This design was run with a modified .lib file in place of the original IHP SG13G2 PDK's. Gate delays, capacitances and power were changed (see the excerpt below), so these are not the results of the original IHP SG13G2. The PDK's .lef, .gds and wire RC files are unchanged.

### src/rtl/alu_pkg.sv
// Definitions shared between the ALU and its response queue: pipeline latency,
// result word type and the width helper for occupancy counters.
package alu_pkg;

    localparam int ALU_LAT   = 2;
    localparam int DEF_DEPTH = 4;

    typedef logic [31:0] word_t;

    typedef struct packed {
        word_t data;
    } alu_resp_t;

    // Width needed to hold an occupancy value 0..depth inclusive.
    function automatic int cnt_w(input int depth);
        return $clog2(depth + 1);
    endfunction

    localparam int CNT_W = cnt_w(DEF_DEPTH);

endpackage

### src/rtl/alu_resp_queue_if.sv
// ALU-side and consumer-side signals of the response queue. The queue itself
// takes the slave view; the issuer/ALU/consumer environment takes the master view.
interface alu_resp_queue_if
    import alu_pkg::*;
#(
    parameter int WIDTH = $bits(word_t),
    parameter int DEPTH = DEF_DEPTH
);
    localparam int CW = cnt_w(DEPTH);

    logic             issue;
    logic [WIDTH-1:0] alu_f;
    logic             alu_valid;
    logic             can_issue;
    logic [WIDTH-1:0] resp_data;
    logic             resp_valid;
    logic             resp_ready;
    logic             err;
    logic [CW-1:0]    count;

    modport master (
        output issue, alu_f, alu_valid, resp_ready,
        input  can_issue, resp_data, resp_valid, err, count
    );

    modport slave (
        input  issue, alu_f, alu_valid, resp_ready,
        output can_issue, resp_data, resp_valid, err, count
    );

endinterface

### src/rtl/alu_resp_fifo.sv
// Result storage for the ALU response queue: circular buffer with explicit
// pointer wrap, so any DEPTH >= 2 works. Storage contents are never reset.
module alu_resp_fifo
    import alu_pkg::*;
#(
    parameter int DEPTH = DEF_DEPTH,
    parameter int WIDTH = 32
) (
    input  logic                       clk,
    input  logic                       rst,
    input  logic                       push_i,
    input  logic [WIDTH-1:0]           wdata_i,
    input  logic                       pop_i,
    output logic [WIDTH-1:0]           rdata_o,
    output logic                       full_o,
    output logic                       empty_o,
    output logic [cnt_w(DEPTH)-1:0]    count_o
);
    localparam int CW = cnt_w(DEPTH);
    localparam int PW = $clog2(DEPTH);

    logic [WIDTH-1:0] mem_q [DEPTH];
    logic [PW-1:0]    wr_ptr_q, wr_ptr_d;
    logic [PW-1:0]    rd_ptr_q, rd_ptr_d;
    logic [CW-1:0]    count_q, count_d;
    logic             wr_en, rd_en;

    function automatic logic [PW-1:0] ptr_inc(input logic [PW-1:0] p);
        return (p == PW'(DEPTH - 1)) ? '0 : p + PW'(1);
    endfunction

    always_comb begin
        empty_o  = (count_q == '0);
        full_o   = (count_q == CW'(DEPTH));
        rd_en    = pop_i && !empty_o;
        // A full queue still accepts a write when the head leaves the same cycle.
        wr_en    = push_i && (!full_o || rd_en);
        wr_ptr_d = wr_en ? ptr_inc(wr_ptr_q) : wr_ptr_q;
        rd_ptr_d = rd_en ? ptr_inc(rd_ptr_q) : rd_ptr_q;
        count_d  = count_q + CW'(wr_en) - CW'(rd_en);
        rdata_o  = mem_q[rd_ptr_q];
        count_o  = count_q;
    end

    always_ff @(posedge clk) begin
        if (rst) begin
            wr_ptr_q <= '0;
            rd_ptr_q <= '0;
            count_q  <= '0;
        end else begin
            wr_ptr_q <= wr_ptr_d;
            rd_ptr_q <= rd_ptr_d;
            count_q  <= count_d;
        end
    end

    always_ff @(posedge clk) begin
        if (wr_en && !rst) mem_q[wr_ptr_q] <= wdata_i;
    end

endmodule

### src/rtl/alu_resp_queue.sv
// Buffers every result of the non-stallable ALU and hands out issue credits so
// that queued plus in-flight results never exceed the storage.
module alu_resp_queue
    import alu_pkg::*;
#(
    parameter int DEPTH   = DEF_DEPTH,
    parameter int ALU_LAT = alu_pkg::ALU_LAT,
    parameter int WIDTH   = 32
) (
    input  logic         clk,
    input  logic         rst,
    alu_resp_queue_if.slave q
);
    localparam int CW = cnt_w(DEPTH);
    localparam int BW = $clog2(ALU_LAT + 1);
    localparam logic [CW:0] DEPTH_C = (CW + 1)'(DEPTH);

    logic [CW-1:0]    inflight_q, inflight_d;
    logic [BW-1:0]    blank_q, blank_d;
    logic             err_q, err_d;

    logic [CW-1:0]    count;
    logic [WIDTH-1:0] rdata;
    logic             full, empty;
    logic             live, push, pop, issue_acc, can_issue, inflight_dec;

    alu_resp_fifo #(
        .DEPTH (DEPTH),
        .WIDTH (WIDTH)
    ) u_fifo (
        .clk     (clk),
        .rst     (rst),
        .push_i  (push),
        .wdata_i (q.alu_f),
        .pop_i   (pop),
        .rdata_o (rdata),
        .full_o  (full),
        .empty_o (empty),
        .count_o (count)
    );

    always_comb begin
        // Unreset ALU pipeline registers may hold garbage until ALU_LAT cycles pass.
        live         = (blank_q == '0);
        push         = live && q.alu_valid;
        pop          = !empty && q.resp_ready;
        can_issue    = live && (({1'b0, count} + {1'b0, inflight_q}) < DEPTH_C);
        issue_acc    = q.issue && can_issue;
        inflight_dec = push && (inflight_q != '0);
        blank_d      = live ? blank_q : blank_q - BW'(1);
        inflight_d   = inflight_q + CW'(issue_acc) - CW'(inflight_dec);
        err_d        = err_q
                     | (q.issue && !can_issue)
                     | (push && full && !pop)
                     | (push && (inflight_q == '0));
    end

    always_ff @(posedge clk) begin
        if (rst) begin
            inflight_q <= '0;
            blank_q    <= BW'(ALU_LAT);
            err_q      <= 1'b0;
        end else begin
            inflight_q <= inflight_d;
            blank_q    <= blank_d;
            err_q      <= err_d;
        end
    end

    assign q.can_issue  = can_issue;
    assign q.resp_valid = !empty;
    assign q.resp_data  = rdata;
    assign q.err        = err_q;
    assign q.count      = count;

endmodule

### src/flat_wrapper.sv
// flat-port wrapper written by rule: the top's interface ports become plain ports
module alu_resp_queue_flat import alu_pkg::*;
#(
    parameter int DEPTH   = DEF_DEPTH,
    parameter int ALU_LAT = alu_pkg::ALU_LAT,
    parameter int WIDTH   = 32
)
  (clk, rst, q_issue, q_alu_f, q_alu_valid, q_resp_ready, q_can_issue, q_resp_data, q_resp_valid, q_err, q_count);
  alu_resp_queue_if #(.WIDTH(WIDTH), .DEPTH(DEPTH)) q_i ();
  input  logic clk;
  input  logic rst;
  input wire logic [$bits(q_i.issue)-1:0] q_issue;
  input wire logic [$bits(q_i.alu_f)-1:0] q_alu_f;
  input wire logic [$bits(q_i.alu_valid)-1:0] q_alu_valid;
  input wire logic [$bits(q_i.resp_ready)-1:0] q_resp_ready;
  output wire logic [$bits(q_i.can_issue)-1:0] q_can_issue;
  output wire logic [$bits(q_i.resp_data)-1:0] q_resp_data;
  output wire logic [$bits(q_i.resp_valid)-1:0] q_resp_valid;
  output wire logic [$bits(q_i.err)-1:0] q_err;
  output wire logic [$bits(q_i.count)-1:0] q_count;
  assign q_i.issue = q_issue;
  assign q_i.alu_f = q_alu_f;
  assign q_i.alu_valid = q_alu_valid;
  assign q_i.resp_ready = q_resp_ready;
  assign q_can_issue = q_i.can_issue;
  assign q_resp_data = q_i.resp_data;
  assign q_resp_valid = q_i.resp_valid;
  assign q_err = q_i.err;
  assign q_count = q_i.count;
  alu_resp_queue #(.DEPTH(DEPTH), .ALU_LAT(ALU_LAT), .WIDTH(WIDTH)) u_core (.clk(clk), .rst(rst), .q(q_i));
endmodule
### config.mk
export PLATFORM = ihp-sg13g2
export DESIGN_NAME = alu_resp_queue_flat
export DESIGN_NICKNAME = d
export VERILOG_FILES = /design/src/rtl/alu_pkg.sv /design/src/rtl/alu_resp_queue_if.sv /design/src/rtl/alu_resp_fifo.sv /design/src/rtl/alu_resp_queue.sv /design/src/flat_wrapper.sv
export SDC_FILE = /design/constraint.sdc
export NUM_CORES = 1
export LEC_CHECK = 0
export BUFFER_PORTS_ARGS = -buffer_cell sg13g2_buf_2
export CORE_MARGIN = 25
export CORE_UTILIZATION = 45
export DETAILED_ROUTE_END_ITERATION = 8
export LIB_FILES = /design/modified/sg13g2_stdcell_typ_1p20V_25C.lib
export PLACE_DENSITY = 0.68
export SKIP_LAST_GASP = 1
export SLEW_MARGIN = 40
export SYNTH_ARGS = -nofsm -noshare
export SYNTH_HDL_FRONTEND = slang
export SYNTH_SLANG_ARGS = --single-unit
### constraint.sdc
create_clock -name clk -period 1.2 [get_ports clk]
set_input_delay 0.24 -clock clk [delete_from_list [all_inputs] [get_ports clk]]
set_output_delay 0.24 -clock clk [all_outputs]
set_load 0.01 [all_outputs]
### ihp-sg13g2_excerpts/config.mk
# From ihp-sg13g2/config.mk (excerpt)
# The design's config.mk overrides what is set with ?=.
export DONT_USE_CELLS += \
sg13g2_lgcp_1 \
sg13g2_sighold \
sg13g2_slgcp_1 \
sg13g2_dfrbp_2
export CORE_MARGIN ?= 17.5
export PLACE_DENSITY ?= 0.65
export MIN_ROUTING_LAYER    ?= Metal2
export MAX_ROUTING_LAYER    ?= Metal5
### ihp-sg13g2_excerpts/tech.lef
# From ihp-sg13g2/lef/sg13g2_tech.lef (excerpt)
LAYER Metal2
  TYPE ROUTING ;
  DIRECTION VERTICAL ;
  PITCH 0.48 ;
  WIDTH 0.20 ;
END Metal2
LAYER Metal3
  TYPE ROUTING ;
  DIRECTION HORIZONTAL ;
  PITCH 0.42 ;
  WIDTH 0.20 ;
END Metal3
LAYER Metal4
  TYPE ROUTING ;
  DIRECTION VERTICAL ;
  PITCH 0.48 ;
  WIDTH 0.20 ;
END Metal4
LAYER Metal5
  TYPE ROUTING ;
  DIRECTION HORIZONTAL ;
  PITCH 0.42 ;
  WIDTH 0.20 ;
END Metal5
# From ihp-sg13g2/lef/sg13g2_stdcell.lef (excerpt)
SITE CoreSite
  CLASS CORE ;
  SIZE 0.48 BY 3.78 ;
END CoreSite
### ihp-sg13g2_excerpts/setRC.tcl
# From ihp-sg13g2/setRC.tcl (excerpt)
# Resistance in kohm and capacitance in pF, per um of wire. Final timing uses extracted values instead.
set_layer_rc -layer Metal2 -resistance 2.53519E-03 -capacitance 1.69121E-04
set_layer_rc -layer Metal3 -resistance 1.54329E-03 -capacitance 1.82832E-04
set_layer_rc -layer Metal4 -resistance 6.31424E-04 -capacitance 1.66454E-04
set_layer_rc -layer Metal5 -resistance 6.84051E-04 -capacitance 8.57431E-05
set_wire_rc -signal -resistance 2.07259E-03 -capacitance 1.73072E-04
set_wire_rc -clock -resistance 2.48603E-03 -capacitance 1.44812E-04
### ihp-sg13g2_excerpts/modified/cells.lib
/* modified .lib: these are not the original PDK's values */
/* Excerpt of the modified library that the flow read. Cells: for some kinds of gate, the type with
   the most instances after synthesis of the first run. It also covers part of the worst setup path
   after layout of the first run. Delay tables are given for some arcs of that path, cut to the rows
   and columns near its slews and loads. Of an arc's conditions, only those that set its delay on
   the path are kept. The other tables are samples, cut to their first index points. Everything else
   is left out. */
/* /design/modified/sg13g2_stdcell_typ_1p20V_25C.lib (modified) */
library (sg13g2_stdcell_typ_1p20V_25C) {
  delay_model : table_lookup;
  capacitive_load_unit (1,pf);
  leakage_power_unit : "1pW";
  time_unit : "1ns";
  voltage_unit : "1V";
  input_threshold_pct_fall : 50;
  input_threshold_pct_rise : 50;
  nom_voltage : 1.2;
  output_threshold_pct_fall : 50;
  output_threshold_pct_rise : 50;
  slew_lower_threshold_pct_fall : 20;
  slew_lower_threshold_pct_rise : 20;
  slew_upper_threshold_pct_fall : 80;
  slew_upper_threshold_pct_rise : 80;
  power_lut_template (POWER_7x7ds1) {
    variable_1 : input_transition_time;
    variable_2 : total_output_net_capacitance;
  }
  lu_table_template (TIMING_DELAY_7x7ds1) {
    variable_1 : input_net_transition;
    variable_2 : total_output_net_capacitance;
  }
  power_lut_template (passive_POWER_7x1ds1) {
    variable_1 : input_transition_time;
  }
  cell (sg13g2_a21oi_1) {
    area : 9.072;
    cell_leakage_power : 77.8444;
    pin (Y) {
      direction : "output";
      function : "!((A1*A2)+B1)";
      timing () {
        related_pin : "A1";
        timing_sense : negative_unate;
        timing_type : combinational;
        cell_rise (TIMING_DELAY_7x7ds1) {
          index_1 ("0.0186, 0.0966");
          index_2 ("0.001, 0.0234, 0.039");
          values ( \
            "0.0314298, 0.119731, 0.180053", \
            "0.048674, 0.141479, 0.202085" \
          );
        }
      }
    }
    pin (A1) {
      direction : "input";
      capacitance : 0.00259197;
      rise_capacitance : 0.00256789;
      fall_capacitance : 0.00261605;
    }
    pin (A2) {
      direction : "input";
      capacitance : 0.00262256;
      rise_capacitance : 0.00266241;
      fall_capacitance : 0.00258272;
    }
    pin (B1) {
      direction : "input";
      capacitance : 0.00247533;
      rise_capacitance : 0.00253597;
      fall_capacitance : 0.0024147;
    }
  }
  cell (sg13g2_and2_1) {
    area : 9.072;
    cell_leakage_power : 66.0528;
    pin (X) {
      direction : "output";
      function : "(A*B)";
      timing () {
        related_pin : "A";
        timing_sense : positive_unate;
        timing_type : combinational;
        cell_rise (TIMING_DELAY_7x7ds1) {
          index_1 ("0.0186, 0.0966, 0.174");
          index_2 ("0.001, 0.0234");
          values ( \
            "0.0470712, 0.0959082", \
            "0.0699259, 0.119454", \
            "0.0849238, 0.135038" \
          );
        }
      }
    }
    pin (A) {
      direction : "input";
      capacitance : 0.00287309;
      rise_capacitance : 0.00287514;
      fall_capacitance : 0.00287104;
    }
    pin (B) {
      direction : "input";
      capacitance : 0.00286582;
      rise_capacitance : 0.00292613;
      fall_capacitance : 0.0028055;
    }
  }
  cell (sg13g2_buf_1) {
    area : 7.2576;
    cell_leakage_power : 59.5712;
    pin (X) {
      direction : "output";
      function : "A";
      timing () {
        related_pin : "A";
        timing_sense : positive_unate;
        timing_type : combinational;
        cell_rise (TIMING_DELAY_7x7ds1) {
          index_1 ("0.0966, 0.174, 0.3294");
          index_2 ("0.039, 0.0648, 0.108");
          values ( \
            "0.129226, 0.177342, 0.257966", \
            "0.14361, 0.191807, 0.272323", \
            "0.164945, 0.212924, 0.293345" \
          );
        }
      }
      internal_power () {
        related_pin : "A";
        rise_power (POWER_7x7ds1) {
          index_1 ("0.0186, 0.0966");
          index_2 ("0.001, 0.0234");
          values ( \
            "0.0054287, 0.0058182", \
            "0.0051709, 0.00549015" \
          );
        }
      }
    }
    pin (A) {
      direction : "input";
      capacitance : 0.00174281;
      rise_capacitance : 0.0017654;
      fall_capacitance : 0.00172022;
    }
  }
  cell (sg13g2_buf_2) {
    area : 9.072;
    pin (X) {
      direction : "output";
      function : "A";
      timing () {
        related_pin : "A";
        timing_sense : positive_unate;
        timing_type : combinational;
        cell_fall (TIMING_DELAY_7x7ds1) {
          index_1 ("0.0186, 0.0966");
          index_2 ("0.001, 0.0468");
          values ( \
            "0.040902, 0.0821206", \
            "0.0652102, 0.1073" \
          );
        }
      }
    }
    pin (A) {
      direction : "input";
      capacitance : 0.00201683;
      rise_capacitance : 0.00205051;
      fall_capacitance : 0.00198315;
    }
  }
  cell (sg13g2_dfrbpq_1) {
    area : 48.9888;
    cell_leakage_power : 357.361;
    pin (Q) {
      direction : "output";
      function : "IQ";
      timing () {
        related_pin : "CLK";
        timing_sense : non_unate;
        timing_type : rising_edge;
        cell_rise (TIMING_DELAY_7x7ds1) {
          index_1 ("0.0186, 0.0966, 0.174");
          index_2 ("0.039, 0.0648, 0.108");
          values ( \
            "0.264872, 0.336742, 0.456284", \
            "0.303134, 0.374646, 0.494267", \
            "0.328671, 0.400172, 0.519756" \
          );
        }
      }
    }
    pin (CLK) {
      direction : "input";
      capacitance : 0.00216035;
      rise_capacitance : 0.00231609;
      fall_capacitance : 0.00197865;
      internal_power () {
        rise_power (passive_POWER_7x1ds1) {
          index_1 ("0.0186, 0.0966");
          values ( \
            "0.0134771, 0.0130058" \
          );
        }
      }
    }
    pin (D) {
      direction : "input";
      capacitance : 0.0011073;
      rise_capacitance : 0.00109943;
      fall_capacitance : 0.00111518;
    }
    pin (RESET_B) {
      direction : "input";
      capacitance : 0.00396759;
      rise_capacitance : 0.00397534;
      fall_capacitance : 0.00396114;
    }
    ff (IQ,IQN) {
      clear : "RESET_B'";
      clocked_on : "CLK";
      next_state : "D";
    }
  }
  cell (sg13g2_inv_1) {
    area : 5.4432;
    cell_leakage_power : 33.3917;
    pin (Y) {
      direction : "output";
      function : "!(A)";
      timing () {
        related_pin : "A";
        timing_sense : negative_unate;
        timing_type : combinational;
        cell_rise (TIMING_DELAY_7x7ds1) {
          index_1 ("0.0186, 0.0966, 0.174");
          index_2 ("0.001, 0.0234, 0.039");
          values ( \
            "0.013984, 0.0577299, 0.0871332", \
            "0.0270867, 0.0866177, 0.117193", \
            "0.0336323, 0.1095, 0.143641" \
          );
        }
      }
    }
    pin (A) {
      direction : "input";
      capacitance : 0.00255203;
      rise_capacitance : 0.00259809;
      fall_capacitance : 0.00250598;
    }
  }
  cell (sg13g2_mux2_1) {
    area : 18.144;
    cell_leakage_power : 105.926;
    pin (X) {
      direction : "output";
      function : "(!S*A0)+(S*A1)";
      internal_power () {
        related_pin : "S";
        rise_power (POWER_7x7ds1) {
          index_1 ("0.0186, 0.0966");
          index_2 ("0.001, 0.0234, 0.039");
          values ( \
            "0.00662604, 0.00690388, 0.00692396", \
            "0.00655936, 0.00682311, 0.00686574" \
          );
        }
      }
    }
    pin (A0) {
      direction : "input";
      capacitance : 0.00286397;
      rise_capacitance : 0.0029077;
      fall_capacitance : 0.00282022;
    }
    pin (A1) {
      direction : "input";
      capacitance : 0.00297115;
      rise_capacitance : 0.00301471;
      fall_capacitance : 0.00292759;
    }
    pin (S) {
      direction : "input";
      capacitance : 0.00520182;
      rise_capacitance : 0.00524949;
      fall_capacitance : 0.00515415;
    }
  }
  cell (sg13g2_mux4_1) {
    area : 38.1024;
    pin (X) {
      direction : "output";
      function : "(A0*(!S0*!S1))+(A1*(S0*!S1))+(A2*(!S0*S1))+(A3*(S0*S1))";
      timing () {
        related_pin : "S1";
        timing_sense : negative_unate;
        timing_type : combinational;
        when : "(A0 * !A2 * !S0)";
        cell_fall (TIMING_DELAY_7x7ds1) {
          index_1 ("0.0186, 0.0966, 0.174");
          index_2 ("0.001, 0.0234");
          values ( \
            "0.0613149, 0.107003", \
            "0.0808032, 0.125775", \
            "0.0931802, 0.137886" \
          );
        }
      }
    }
    pin (A0) {
      direction : "input";
      capacitance : 0.00286587;
      rise_capacitance : 0.00291066;
      fall_capacitance : 0.00282109;
    }
    pin (A1) {
      direction : "input";
      capacitance : 0.00284253;
      rise_capacitance : 0.00288457;
      fall_capacitance : 0.00280051;
    }
    pin (A2) {
      direction : "input";
      capacitance : 0.00286448;
      rise_capacitance : 0.00290748;
      fall_capacitance : 0.00282148;
    }
    pin (A3) {
      direction : "input";
      capacitance : 0.00292809;
      rise_capacitance : 0.00296989;
      fall_capacitance : 0.00288629;
    }
    pin (S0) {
      direction : "input";
      capacitance : 0.00849624;
      rise_capacitance : 0.0101256;
      fall_capacitance : 0.00686691;
    }
    pin (S1) {
      direction : "input";
      capacitance : 0.00516859;
      rise_capacitance : 0.0052255;
      fall_capacitance : 0.00511168;
    }
  }
  cell (sg13g2_nand2_1) {
    area : 7.2576;
    cell_leakage_power : 47.1224;
    pin (Y) {
      direction : "output";
      function : "!(A*B)";
      timing () {
        related_pin : "A";
        timing_sense : negative_unate;
        timing_type : combinational;
        cell_rise (TIMING_DELAY_7x7ds1) {
          index_1 ("0.0186, 0.0966");
          index_2 ("0.001, 0.0234, 0.039");
          values ( \
            "0.025217, 0.0964149, 0.144407", \
            "0.0485132, 0.143759, 0.193463" \
          );
        }
      }
    }
    pin (A) {
      direction : "input";
      capacitance : 0.00236646;
      rise_capacitance : 0.00240066;
      fall_capacitance : 0.00233226;
    }
    pin (B) {
      direction : "input";
      capacitance : 0.00244206;
      rise_capacitance : 0.00253874;
      fall_capacitance : 0.00234536;
    }
  }
  cell (sg13g2_nor2_1) {
    area : 7.2576;
    cell_leakage_power : 30.6817;
    pin (Y) {
      direction : "output";
      function : "!(A+B)";
      timing () {
        related_pin : "A";
        timing_sense : negative_unate;
        timing_type : combinational;
        cell_rise (TIMING_DELAY_7x7ds1) {
          index_1 ("0.0186, 0.0966");
          index_2 ("0.001, 0.0234");
          values ( \
            "0.0427869, 0.176375", \
            "0.0669228, 0.208121" \
          );
        }
      }
    }
    pin (A) {
      direction : "input";
      capacitance : 0.00234132;
      rise_capacitance : 0.00231938;
      fall_capacitance : 0.00236327;
    }
    pin (B) {
      direction : "input";
      capacitance : 0.00224768;
      rise_capacitance : 0.00230443;
      fall_capacitance : 0.00219091;
    }
  }
  cell (sg13g2_o21ai_1) {
    area : 9.072;
    cell_leakage_power : 82.316;
    pin (Y) {
      direction : "output";
      function : "!((A1+A2)*B1)";
      timing () {
        related_pin : "A1";
        timing_sense : negative_unate;
        timing_type : combinational;
        cell_rise (TIMING_DELAY_7x7ds1) {
          index_1 ("0.0186, 0.0966");
          index_2 ("0.001, 0.0234");
          values ( \
            "0.0574837, 0.192319", \
            "0.0819995, 0.220188" \
          );
        }
      }
    }
    pin (A1) {
      direction : "input";
      capacitance : 0.00256238;
      rise_capacitance : 0.00263278;
      fall_capacitance : 0.00249198;
    }
    pin (A2) {
      direction : "input";
      capacitance : 0.00253886;
      rise_capacitance : 0.00268093;
      fall_capacitance : 0.00239678;
    }
    pin (B1) {
      direction : "input";
      capacitance : 0.00243932;
      rise_capacitance : 0.00250771;
      fall_capacitance : 0.00237093;
    }
  }
  cell (sg13g2_or4_1) {
    area : 14.5152;
    cell_leakage_power : 48.4025;
    pin (X) {
      direction : "output";
      function : "(A+B+C+D)";
      timing () {
        related_pin : "A";
        timing_sense : positive_unate;
        timing_type : combinational;
        cell_rise (TIMING_DELAY_7x7ds1) {
          index_1 ("0.0186, 0.0966");
          index_2 ("0.001, 0.0234, 0.039");
          values ( \
            "0.043232, 0.0878022, 0.116081", \
            "0.0708032, 0.115276, 0.143564" \
          );
        }
      }
    }
    pin (A) {
      direction : "input";
      capacitance : 0.00271724;
      rise_capacitance : 0.00273107;
      fall_capacitance : 0.00270341;
    }
    pin (B) {
      direction : "input";
      capacitance : 0.00262201;
      rise_capacitance : 0.00265886;
      fall_capacitance : 0.00258516;
    }
    pin (C) {
      direction : "input";
      capacitance : 0.00258761;
      rise_capacitance : 0.00264114;
      fall_capacitance : 0.00253409;
    }
    pin (D) {
      direction : "input";
      capacitance : 0.0025014;
      rise_capacitance : 0.0026109;
      fall_capacitance : 0.00239191;
    }
  }
  cell (sg13g2_tiehi) {
    area : 7.2576;
    cell_leakage_power : 37.743;
    pin (L_HI) {
      direction : "output";
      function : "1";
    }
  }
  cell (sg13g2_xor2_1) {
    area : 14.5152;
    cell_leakage_power : 88.7122;
    pin (X) {
      direction : "output";
      function : "(A^B)";
      timing () {
        related_pin : "A";
        timing_sense : non_unate;
        timing_type : combinational;
        cell_rise (TIMING_DELAY_7x7ds1) {
          index_1 ("0.0186, 0.0966");
          index_2 ("0.001, 0.0234");
          values ( \
            "0.0340612, 0.110587", \
            "0.050657, 0.129785" \
          );
        }
      }
    }
    pin (A) {
      direction : "input";
      capacitance : 0.00649216;
      rise_capacitance : 0.00656942;
      fall_capacitance : 0.00641487;
    }
    pin (B) {
      direction : "input";
      capacitance : 0.00580324;
      rise_capacitance : 0.00589495;
      fall_capacitance : 0.00571153;
    }
  }
}
The following results are with the modified .lib, not the original.
; The excerpt's cells in the synthesized netlist of the first run
[synth_cells_by_type]
columns = lib_cell, n, area_um2
row1 = dfrbpq_1, 143, 7005.4
row2 = mux2_1, 131, 2376.9
row3 = mux4_1, 32, 1219.3
row4 = buf_1, 16, 116.1
row5 = inv_1, 11, 59.9
row6 = nor2_1, 10, 72.6
row7 = o21ai_1, 6, 54.4
row8 = nand2_1, 5, 36.3
row9 = a21oi_1, 4, 36.3
row10 = or4_1, 3, 43.5
row11 = xor2_1, 3, 43.5
row12 = and2_1, 2, 18.1
row13 = buf_2, 1, 9.1
row14 = tiehi, 1, 7.3
row15 = types not in the excerpt (15), 45, 834.6
row16 = all cells, 413, 11933.3

; Slew, load and delay along the final worst setup path of the first run
; Loads are pin plus wire capacitance. Wire resistance can move a delay away from a plain table lookup.
[layout_path_start]
path_kind = reg2out
launch_clk_at_ns = 0.2090
[layout_path_arcs]
columns = lib_cell, arc, edges, input_wire_delay_ns, input_slew_ns, output_load_pF, cell_delay_ns, out_arrival_ns
row1 = dfrbpq_1, CLK -> Q, rise -> rise, 0.0000, 0.0148, 0.0444, 0.2777, 0.4866
row2 = buf_1, A -> X, rise -> rise, 0.0006, 0.1850, 0.0570, 0.1779, 0.6652
row3 = mux4_1, S1 -> X, rise -> fall, 0.0009, 0.1588, 0.0169, 0.1223, 0.7885
row4 = buf_2, A -> X, fall -> fall, 0.0004, 0.0471, 0.0158, 0.0631, 0.8519
[layout_capture]
arrival_ns = 0.8522
required_time_ns = 0.9600
path_slack_ns = 0.1078

The following results are with the modified .lib, not the original.
==> results of run 1 <==
-- metrics by stage --
step	area (um^2)	total power, W	instances	hold slack, ns	setup WS [ns]
global route	15000	0.0164	701	0.145	0.00844
detailed placement	13300	0.0106	637	0.260	0.131
global placement	13300	0.0106	637	0.259	0.155
floorplan	13000	0.0100	555	0.251	0.265
CTS	15000	0.0160	701	0.139	0.00634
finish	15000	0.0159	701	0.169	0.108
-- kinds of logic after synthesis --
kind of cell              count (synthesis)  share of synthesized area
AOI/OAI and AO/OA                        14                     0.0119
muxes                                   163                      0.301
other                                     1                   0.000608
buffers and inverters                    46                     0.0598
DFF                                     143                      0.587
and+or+nand+nor                          42                     0.0345
xor gates and xnor gates                  4                    0.00487
-- sequential cells by signal, indices dropped and copies added (netlist names), named ones only --
name and flops:
u_core.u_fifo.rd_ptr_q 2, u_core.q.err 1, u_core.blank_q 2, u_core.u_fifo.count_o 3, u_core.u_fifo.mem_q 128, u_core.u_fifo.wr_ptr_q 2, u_core.inflight_q 3
-- metal layers --
metal | routed length [um] | vias to the layer above | global-route usage
Metal5 | 0 | - | 0
Metal4 | 220 | 0 | 0.00155
Metal3 | 9060 | 35 | 0.0993
Metal2 | 10700 | 1776 | 0.148
Metal1 | - | 2087 | -
-- critical path, stage by stage (launching register included) --
cell and delay [ns]:
dfrbpq_1 0.28, buf_1 0.18, mux4_1 0.12, buf_2 0.06
-- cell usage after synthesis, drive strengths merged (3+ instances only) --
master / number
o21ai: 6
buf: 35
nand4: 3
mux4: 32
or4: 3
inv: 11
mux2: 131
nor4: 6
a21oi: 4
xor2: 3
nor3: 6
nand3: 4
dfrbpq: 143
nand2: 6
nor2: 11
-- worst min path at each step --
stage                                                    start  cells past startpoint  slack, ns                                    to
after floorplan           u_core.u_fifo.mem_q[2][10]$_DFFE_PP_                      1       0.25  u_core.u_fifo.mem_q[2][10]$_DFFE_PP_
after global placement    u_core.u_fifo.mem_q[0][14]$_DFFE_PP_                      1       0.26  u_core.u_fifo.mem_q[0][14]$_DFFE_PP_
after detailed placement  u_core.u_fifo.mem_q[1][16]$_DFFE_PP_                      1       0.26  u_core.u_fifo.mem_q[1][16]$_DFFE_PP_
after CTS                                           q_alu_f[5]                      2       0.14   u_core.u_fifo.mem_q[2][5]$_DFFE_PP_
after global routing                               q_alu_f[26]                      2       0.14  u_core.u_fifo.mem_q[2][26]$_DFFE_PP_
final                                               q_alu_f[5]                      2       0.17   u_core.u_fifo.mem_q[2][5]$_DFFE_PP_
-- power by group through the flow --
stage,Clock (W),Combinational (W),Sequential (W)
after global placement,0,0.00124,0.00932
final,0.00538,0.00125,0.00930
after floorplan,0,0.000796,0.00924
after global routing,0.00568,0.00139,0.00935
after detailed placement,0,0.00126,0.00934
after CTS,0.00545,0.00128,0.00931
-- area by class of cell --
class	instances	area share
Sequential cell	143	0.468
Multi-Input combinational cell	223	0.281
Timing Repair Buffer	117	0.0675
Clock buffer	64	0.110
Inverter	11	0.00400
Tie cell	143	0.0694
==> results.json, run 1 <==
{
  "syn_avg_cell_area_um2": 28.9,
  "rsz0062_at_grt": "false",
  "crit_end": "q_resp_data[18]",
  "final_common_cell": "tiehi",
  "placeableCoreArea_um2": 25800,
  "finalSetupViolations": 0,
  "track_usage": 0.0608,
  "h-tree-depth": 5,
  "violations": "fanout limit",
  "synth-seq-cells": 143,
  "relSlewSlack": 0.914,
  "powerDensity_nw_per_um2": 1060,
  "synth.area.top_cells": "dfrbpq_1 (59%), mux2_1 (20%), mux4_1 (10%), buf_16 (2.3%), buf_8 (1.8%)",
  "vdd_drop_max_v": 0.0185,
  "vias": 3898,
  "syn_to_final_growth_pct": 25.4,
  "holdBufCountCts": 0,
  "clockBufferDepth": 3,
  "drv_slew": 0,
  "r2r_setup_slack_ns": 0.14,
  "worstMarginPinSlew_ns": 0.216,
  "hold_viol": 0,
  "p_seq_frac": 0.584,
  "start_util": 0.463,
  "r2r_cells": 5,
  "internal_power_w": 0.0137,
  "maxCapViolCount": 0,
  "die_y_um": 213,
  "cts_buffers": 49,
  "skew_ns": 0.00525,
  "fmax_ghz": 0.916,
  "reg2reg_to": "u_core.inflight_q[1]$_SDFF_PP0_",
  "pwr-share-clk": 0.338,
  "gp_congestion": 0.510,
  "dieWidth_um": 213,
  "start_kind": "flop",
  "grt_pass1_wl_um": 30900,
  "tap_cells": 0,
  "post_cts_resized": 2,
  "endpoint_kind": "primary output",
  "yosysSeqAreaShare": 0.587,
  "yosys.cell_types.count": 29,
  "post-dp-hpwl_um": 14800,
  "hold_class": "primary input to flop",
  "first_iter_violations": 151,
  "clock-sinks": 143,
  "grt_overflow": 0,
  "avgViaCountPerCell": 5.56,
  "drcViolationCount": 0,
  "numPortBuffers": 74,
  "reg2reg_from": "u_core.blank_q[1]$_SDFFE_PP1N_",
  "clk_latency_ns": 0.21,
  "num-nets-final": 725,
  "comb_power_share": 0.079,
  "p_sw_frac": 0.139,
  "layout-drive-gt1-share": 0.225,
  "netlist_area_um2": 11900,
  "io_pins": 75,
  "multi_input_area_um2": 4210,
  "grt_pass1_vias": 4480,
  "syn_inst": 413,
  "antenna_found_initial": 0,
  "wl_per_cell_um": 28.5,
  "clkTransAtPathRegs_ns": 0.01,
  "period_share": 0.910,
  "tns_ns": 0,
  "tritoncts": "done",
  "postCtsSetupBuffers": 0,
  "synth_top_area_cell": "dfrbpq_1",
  "yosysWarnings": 1,
  "p_switching_w": 0.00221,
  "status": "finished with violations",
  "placementRows": 42,
  "period_needed_ns": 1.09,
  "register_area_um2": 7010,
  "first_pass_iters": 4,
  "clockRootBuffer": "buf_8",
  "critPathRequiredTime_ns": 0.96,
  "synth_top_area_frac": 0.587,
  "mostFrequentLayoutCells": "tiehi (143), dfrbpq_1 (142), mux2_1 (131)",
  "grt_start_max_net_pins": 17,
  "fillers": 1284,
  "synthFlopType": "dfrbpq_1",
  "antennaDiodeCount": 0,
  "final_core_util": 0.581,
  "arrival_ns": 0.85,
  "ant_nets": 0,
  "drv_fanout": 1,
  "dieArea_um2": 45300,
  "power.leakage_nw": 493,
  "wirelength_um": 20000,
  "crit_type": "flop to primary output",
  "worstPathMaxFanout": 8
}
No activity file was read; power rests on OpenSTA's default activity.
==> inputs of run 2 (changes only) <==
--- a/config.mk
+++ b/config.mk
@@ -13,5 +13,4 @@
 export PLACE_DENSITY = 0.68
 export SKIP_LAST_GASP = 1
-export SLEW_MARGIN = 40
 export SYNTH_ARGS = -nofsm -noshare
 export SYNTH_HDL_FRONTEND = slang
==> constraint.sdc (replaced) <==
create_clock -name clk -period 1.2 [get_ports clk]
set_input_delay 0.12 -clock clk [delete_from_list [all_inputs] [get_ports clk]]
set_output_delay 0.12 -clock clk [all_outputs]
set_load 0.01 [all_outputs]
The following results are with the modified .lib, not the original.
==> results.json, run 2 (synthesis results as in run 1) <==
{
  "internal_power_w": 0.0137,
  "placeableCoreArea_um2": 25800,
  "arrival_ns": 1.23,
  "dr_wl_metal4_um": 208,
  "layout-drive-gt1-share": 0.230,
  "violations": "fanout limit",
  "vdd_drop_max_v": 0.00976,
  "wl_per_cell_um": 28.3,
  "rsz0062_at_grt": "true",
  "power.total_w": 0.0159,
  "fmax_ghz": 0.881,
  "finalSetupViolations": 0,
  "antenna_found_initial": 0,
  "pwr-share-clk": 0.338,
  "vias": 3868,
  "relSlewSlack": 0.921,
  "numPortBuffers": 74,
  "route.layer.metal2.wl_um": 10700,
  "start_util": 0.463,
  "track_usage": 0.0604,
  "maxCapViolCount": 0,
  "fin_hold_ws_ns": 0.0462,
  "h-tree-depth": 5,
  "holdBufCountCts": 0,
  "worstPathMaxFanout": 8,
  "comb_power_share": 0.079,
  "drv_fanout": 1,
  "dieArea_um2": 45300,
  "syn_to_final_growth_pct": 25.6,
  "avgViaCountPerCell": 5.49,
  "die_y_um": 213,
  "status": "finished with violations",
  "cts_buffers": 49,
  "grt_pass1_wl_um": 30500,
  "p_switching_w": 0.00220,
  "endpoint_kind": "flop",
  "period_needed_ns": 1.14,
  "mostFrequentLayoutCells": "dfrbpq_1 (143), tiehi (143), mux2_1 (131)",
  "grt_start_max_net_pins": 17,
  "wl_metal3_um": 9030,
  "p_sw_frac": 0.138,
  "top_register": "u_core.u_fifo.mem_q",
  "final_cells": 704,
  "drv_slew": 0,
  "drcViolationCount": 0,
  "period_share": 0.946,
  "tritoncts": "done",
  "ant_nets": 0,
  "wirelength_um": 19900,
  "skew_ns": 0.00637,
  "clk_latency_ns": 0.21,
  "powerDensity_nw_per_um2": 1060,
  "tap_cells": 0,
  "grt_overflow": 0,
  "num-nets-final": 728,
  "clock-sinks": 143,
  "gp_congestion": 0.511,
  "first_pass_iters": 4,
  "hold_viol": 0,
  "critPathRequiredTime_ns": 1.30,
  "placed_cells": 633,
  "io_pins": 75,
  "worstMarginPinSlew_ns": 0.199,
  "post-dp-hpwl_um": 14600,
  "clockRootBuffer": "buf_8",
  "grt_pass1_vias": 4349,
  "antennaDiodeCount": 0,
  "p_seq_frac": 0.584,
  "clockBufferDepth": 3,
  "first_iter_violations": 138,
  "largest_register_ffs": 128,
  "dieWidth_um": 213,
  "placementRows": 42,
  "clkTransAtPathRegs_ns": 0.02,
  "fillers": 1290,
  "hold_class": "primary input to flop",
  "start_kind": "flop",
  "power.leakage_nw": 492,
  "crit_type": "flop to flop"
}
## run 2: cell types whose count changed in the layout (fill, tap and decap cells not counted), sizes merged
cell / previous run / this run
buf: 181 / 184
## run 2: worst paths after layout
kind / startpoint / end / slack (ns) / cells after the start
worst max-delay path: u_core.blank_q[1]$_SDFFE_PP1N_ / u_core.u_fifo.mem_q[2][2]$_DFFE_PP_ / 0.06 / 8
worst min register to register: u_core.u_fifo.mem_q[2][26]$_DFFE_PP_ / u_core.u_fifo.mem_q[2][26]$_DFFE_PP_ / 0.26 / 1
worst max register to register: u_core.blank_q[1]$_SDFFE_PP1N_ / u_core.u_fifo.mem_q[2][2]$_DFFE_PP_ / 0.06 / 8
worst min-delay path: q_alu_f[26] / u_core.u_fifo.mem_q[2][26]$_DFFE_PP_ / 0.05 / 2
## run 2: per-layer routing
layer | part of all wire | up-vias | GRT usage
Metal5 | 0 | - | 0
Metal1 | - | 2093 | -
Metal2 | 0.54 | 1749 | 0.148
Metal4 | 0.010 | 0 | 0.00136
Metal3 | 0.45 | 26 | 0.0974
## run 2: critical path, cell delays in order, from the launching register on
cell,delay (ns)
dfrbpq_1,0.19
nor2_2,0.11
and2_1,0.13
nand2_2,0.11
buf_1,0.06
nor4_2,0.11
buf_2,0.13
buf_2,0.10
mux2_1,0.09
## run 2: what timing repair did
action / 4_1_cts / 5_1_grt
endpoints found under the setup margin: 0 / 22
resized for setup: 0 / 2
setup buffers: 0 / 7
## run 2: power groups by stage
stage,combinational (W),sequential [W],clock [W]
floorplan,0.000796,0.00924,0
global placement,0.00125,0.00931,0
detailed placement,0.00127,0.00934,0
CTS,0.00128,0.00930,0.00543
global route,0.00139,0.00934,0.00570
finish,0.00125,0.00929,0.00537
## run 2: cell type report
type	instances	area, um^2	area share
clock buffer	64	1640	0.109
multi-input combinational	223	4210	0.281
timing repair buffer	120	1040	0.0693
inverter	11	59.9	0.00399
sequential	143	7010	0.467
tie	143	1040	0.0692
## run 2: per-stage QoR
stage	setup TNS, ns	utilization	setup WS [ns]	area (um^2)
floorplan	0	-	0.295	13000
global placement	0	0.516	0.143	13300
detailed placement	0	0.516	0.0826	13300
CTS	0	0.580	0.0664	14900
global route	-0.298	0.582	-0.0354	15000
finish	0	0.582	0.0644	15000
==> inputs of run 3 (changes only) <==
- RECOVER_POWER: not set -> 50
The following results are with the modified .lib, not the original.
==> results.json, run 3 (synthesis results as in run 1) <==
{
  "tritoncts": "done",
  "wirelength_um": 19900,
  "period_needed_ns": 1.14,
  "antenna_found_initial": 0,
  "critPathRequiredTime_ns": 1.30,
  "grt_overflow": 0,
  "wl_metal3_um": 9030,
  "placementRows": 42,
  "fin_hold_ws_ns": 0.0462,
  "tap_cells": 0,
  "dr_wl_metal4_um": 142,
  "status": "finished with violations",
  "post-dp-hpwl_um": 14600,
  "worstPathMaxFanout": 8,
  "rsz0062_at_grt": "true",
  "topRoutingLayerUsed": "Metal4",
  "pre_cts_ws_ns": 0.0826,
  "gp_congestion": 0.511,
  "drv_fanout": 1,
  "placeableCoreArea_um2": 25800,
  "power.leakage_nw": 493,
  "slowest_stage": "dfrbpq_1",
  "clock-sinks": 143,
  "antennaDiodeCount": 0,
  "top_register": "u_core.u_fifo.mem_q",
  "vdd_drop_max_v": 0.00976,
  "ant_nets": 0,
  "syn_to_final_growth_pct": 25.6,
  "endpoint_kind": "flop",
  "h-tree-depth": 5,
  "avgViaCountPerCell": 5.49,
  "clk_latency_ns": 0.21,
  "drv_slew": 0,
  "powerDensity_nw_per_um2": 1060,
  "mostFrequentLayoutCells": "dfrbpq_1 (143), tiehi (143), mux2_1 (131)",
  "crit_type": "flop to flop",
  "critPathMostFrequentCell": "buf_2",
  "start_kind": "flop",
  "grt_pass1_vias": 4349,
  "finalSetupViolations": 0,
  "io_pins": 75,
  "dieWidth_um": 213,
  "clockRootBuffer": "buf_8",
  "num-nets-final": 728,
  "slowest_delay_ns": 0.19,
  "grt_pass1_wl_um": 30500,
  "maxCapViolCount": 0,
  "critPathLaunch": "u_core.blank_q[1]$_SDFFE_PP1N_",
  "fmax_ghz": 0.880,
  "worstMarginPinSlew_ns": 0.202,
  "cts_buffers": 49,
  "start_util": 0.463,
  "first_iter_violations": 149,
  "route.layer.metal2.wl_um": 10800,
  "arrival_ns": 1.24,
  "largest_register_ffs": 128,
  "clockBufferDepth": 3,
  "stdcell_area_um2": 15000,
  "worstHoldStart": "q_alu_f[26]",
  "wl_per_cell_um": 28.3,
  "vias": 3863,
  "fin_ws_ns": 0.0631,
  "numPortBuffers": 74,
  "hold_viol": 0,
  "grt_start_max_net_pins": 17,
  "skew_ns": 0.00641,
  "placed_cell_area_um2": 13300,
  "drcViolationCount": 0,
  "clkTransAtPathRegs_ns": 0.02,
  "die_y_um": 213,
  "track_usage": 0.0604,
  "relSlewSlack": 0.920,
  "reg2reg_from": "u_core.blank_q[1]$_SDFFE_PP1N_",
  "period_share": 0.947,
  "violations": "fanout limit",
  "first_pass_iters": 4,
  "holdBufCountCts": 0,
  "crit_chain": "nor2_2 > and2_1 > nand2_2 > buf_1 > nor4_2 > buf_2 > buf_2 > mux2_1",
  "layout-drive-gt1-share": 0.224,
  "dieArea_um2": 45300,
  "hold_class": "primary input to flop"
}
-- run 3: through the flow --
step | TNS (ns) | utilization | power [W] | instances
final | 0 | 0.582 | 0.0159 | 704
after global routing | -0.298 | 0.582 | 0.0164 | 704
after floorplan | 0 | - | 0.0100 | 555
after detailed placement | 0 | 0.516 | 0.0106 | 633
after CTS | 0 | 0.580 | 0.0160 | 697
after global placement | 0 | 0.516 | 0.0106 | 633
-- run 3: worst paths after layout --
check	to	depth (start not counted)	slack (ns)
max	u_core.u_fifo.mem_q[2][2]$_DFFE_PP_	8	0.06
min reg2reg	u_core.u_fifo.mem_q[2][26]$_DFFE_PP_	1	0.26
max reg2reg	u_core.u_fifo.mem_q[2][2]$_DFFE_PP_	8	0.06
min	u_core.u_fifo.mem_q[2][26]$_DFFE_PP_	2	0.05
-- run 3: repair_timing --
| action | CTS | global route |
|---|---|---|
| endpoints found under the setup margin | 0 | 22 |
| gates resized for setup | 0 | 2 |
| setup buffers | 0 | 7 |
-- run 3: final cells by class --
type | instances | area [um^2]
clock buffers | 64 | 1640
fillers | 1290 | 10800
inverters | 11 | 59.9
flip-flops and latches | 143 | 7010
repair buffers | 120 | 1030
tie cells | 143 | 1040
multi-input cells | 223 | 4210
-- run 3: per-layer routing --
metal | global-route usage | vias to the layer above
Metal3 | 0.0974 | 16
Metal5 | 0 | -
Metal1 | - | 2094
Metal2 | 0.148 | 1753
Metal4 | 0.00136 | 0
-- run 3: worst max-delay path: cells and delay by family, from the launching register on --
kind          cells  cell delay (ns)
buf+inv           3             0.29
flops             1             0.19
mux               1             0.09
simple gates      4             0.46
-- run 3: power by group --
| part | internal, W | switching, W | total, W |
|---|---|---|---|
| Clock | 0.00396 | 0.00142 | 0.00537 |
| Sequential | 0.00905 | 0.000241 | 0.00929 |
| Combinational | 0.000712 | 0.000540 | 0.00125 |
| Total | 0.0137 | 0.00220 | 0.0159 |
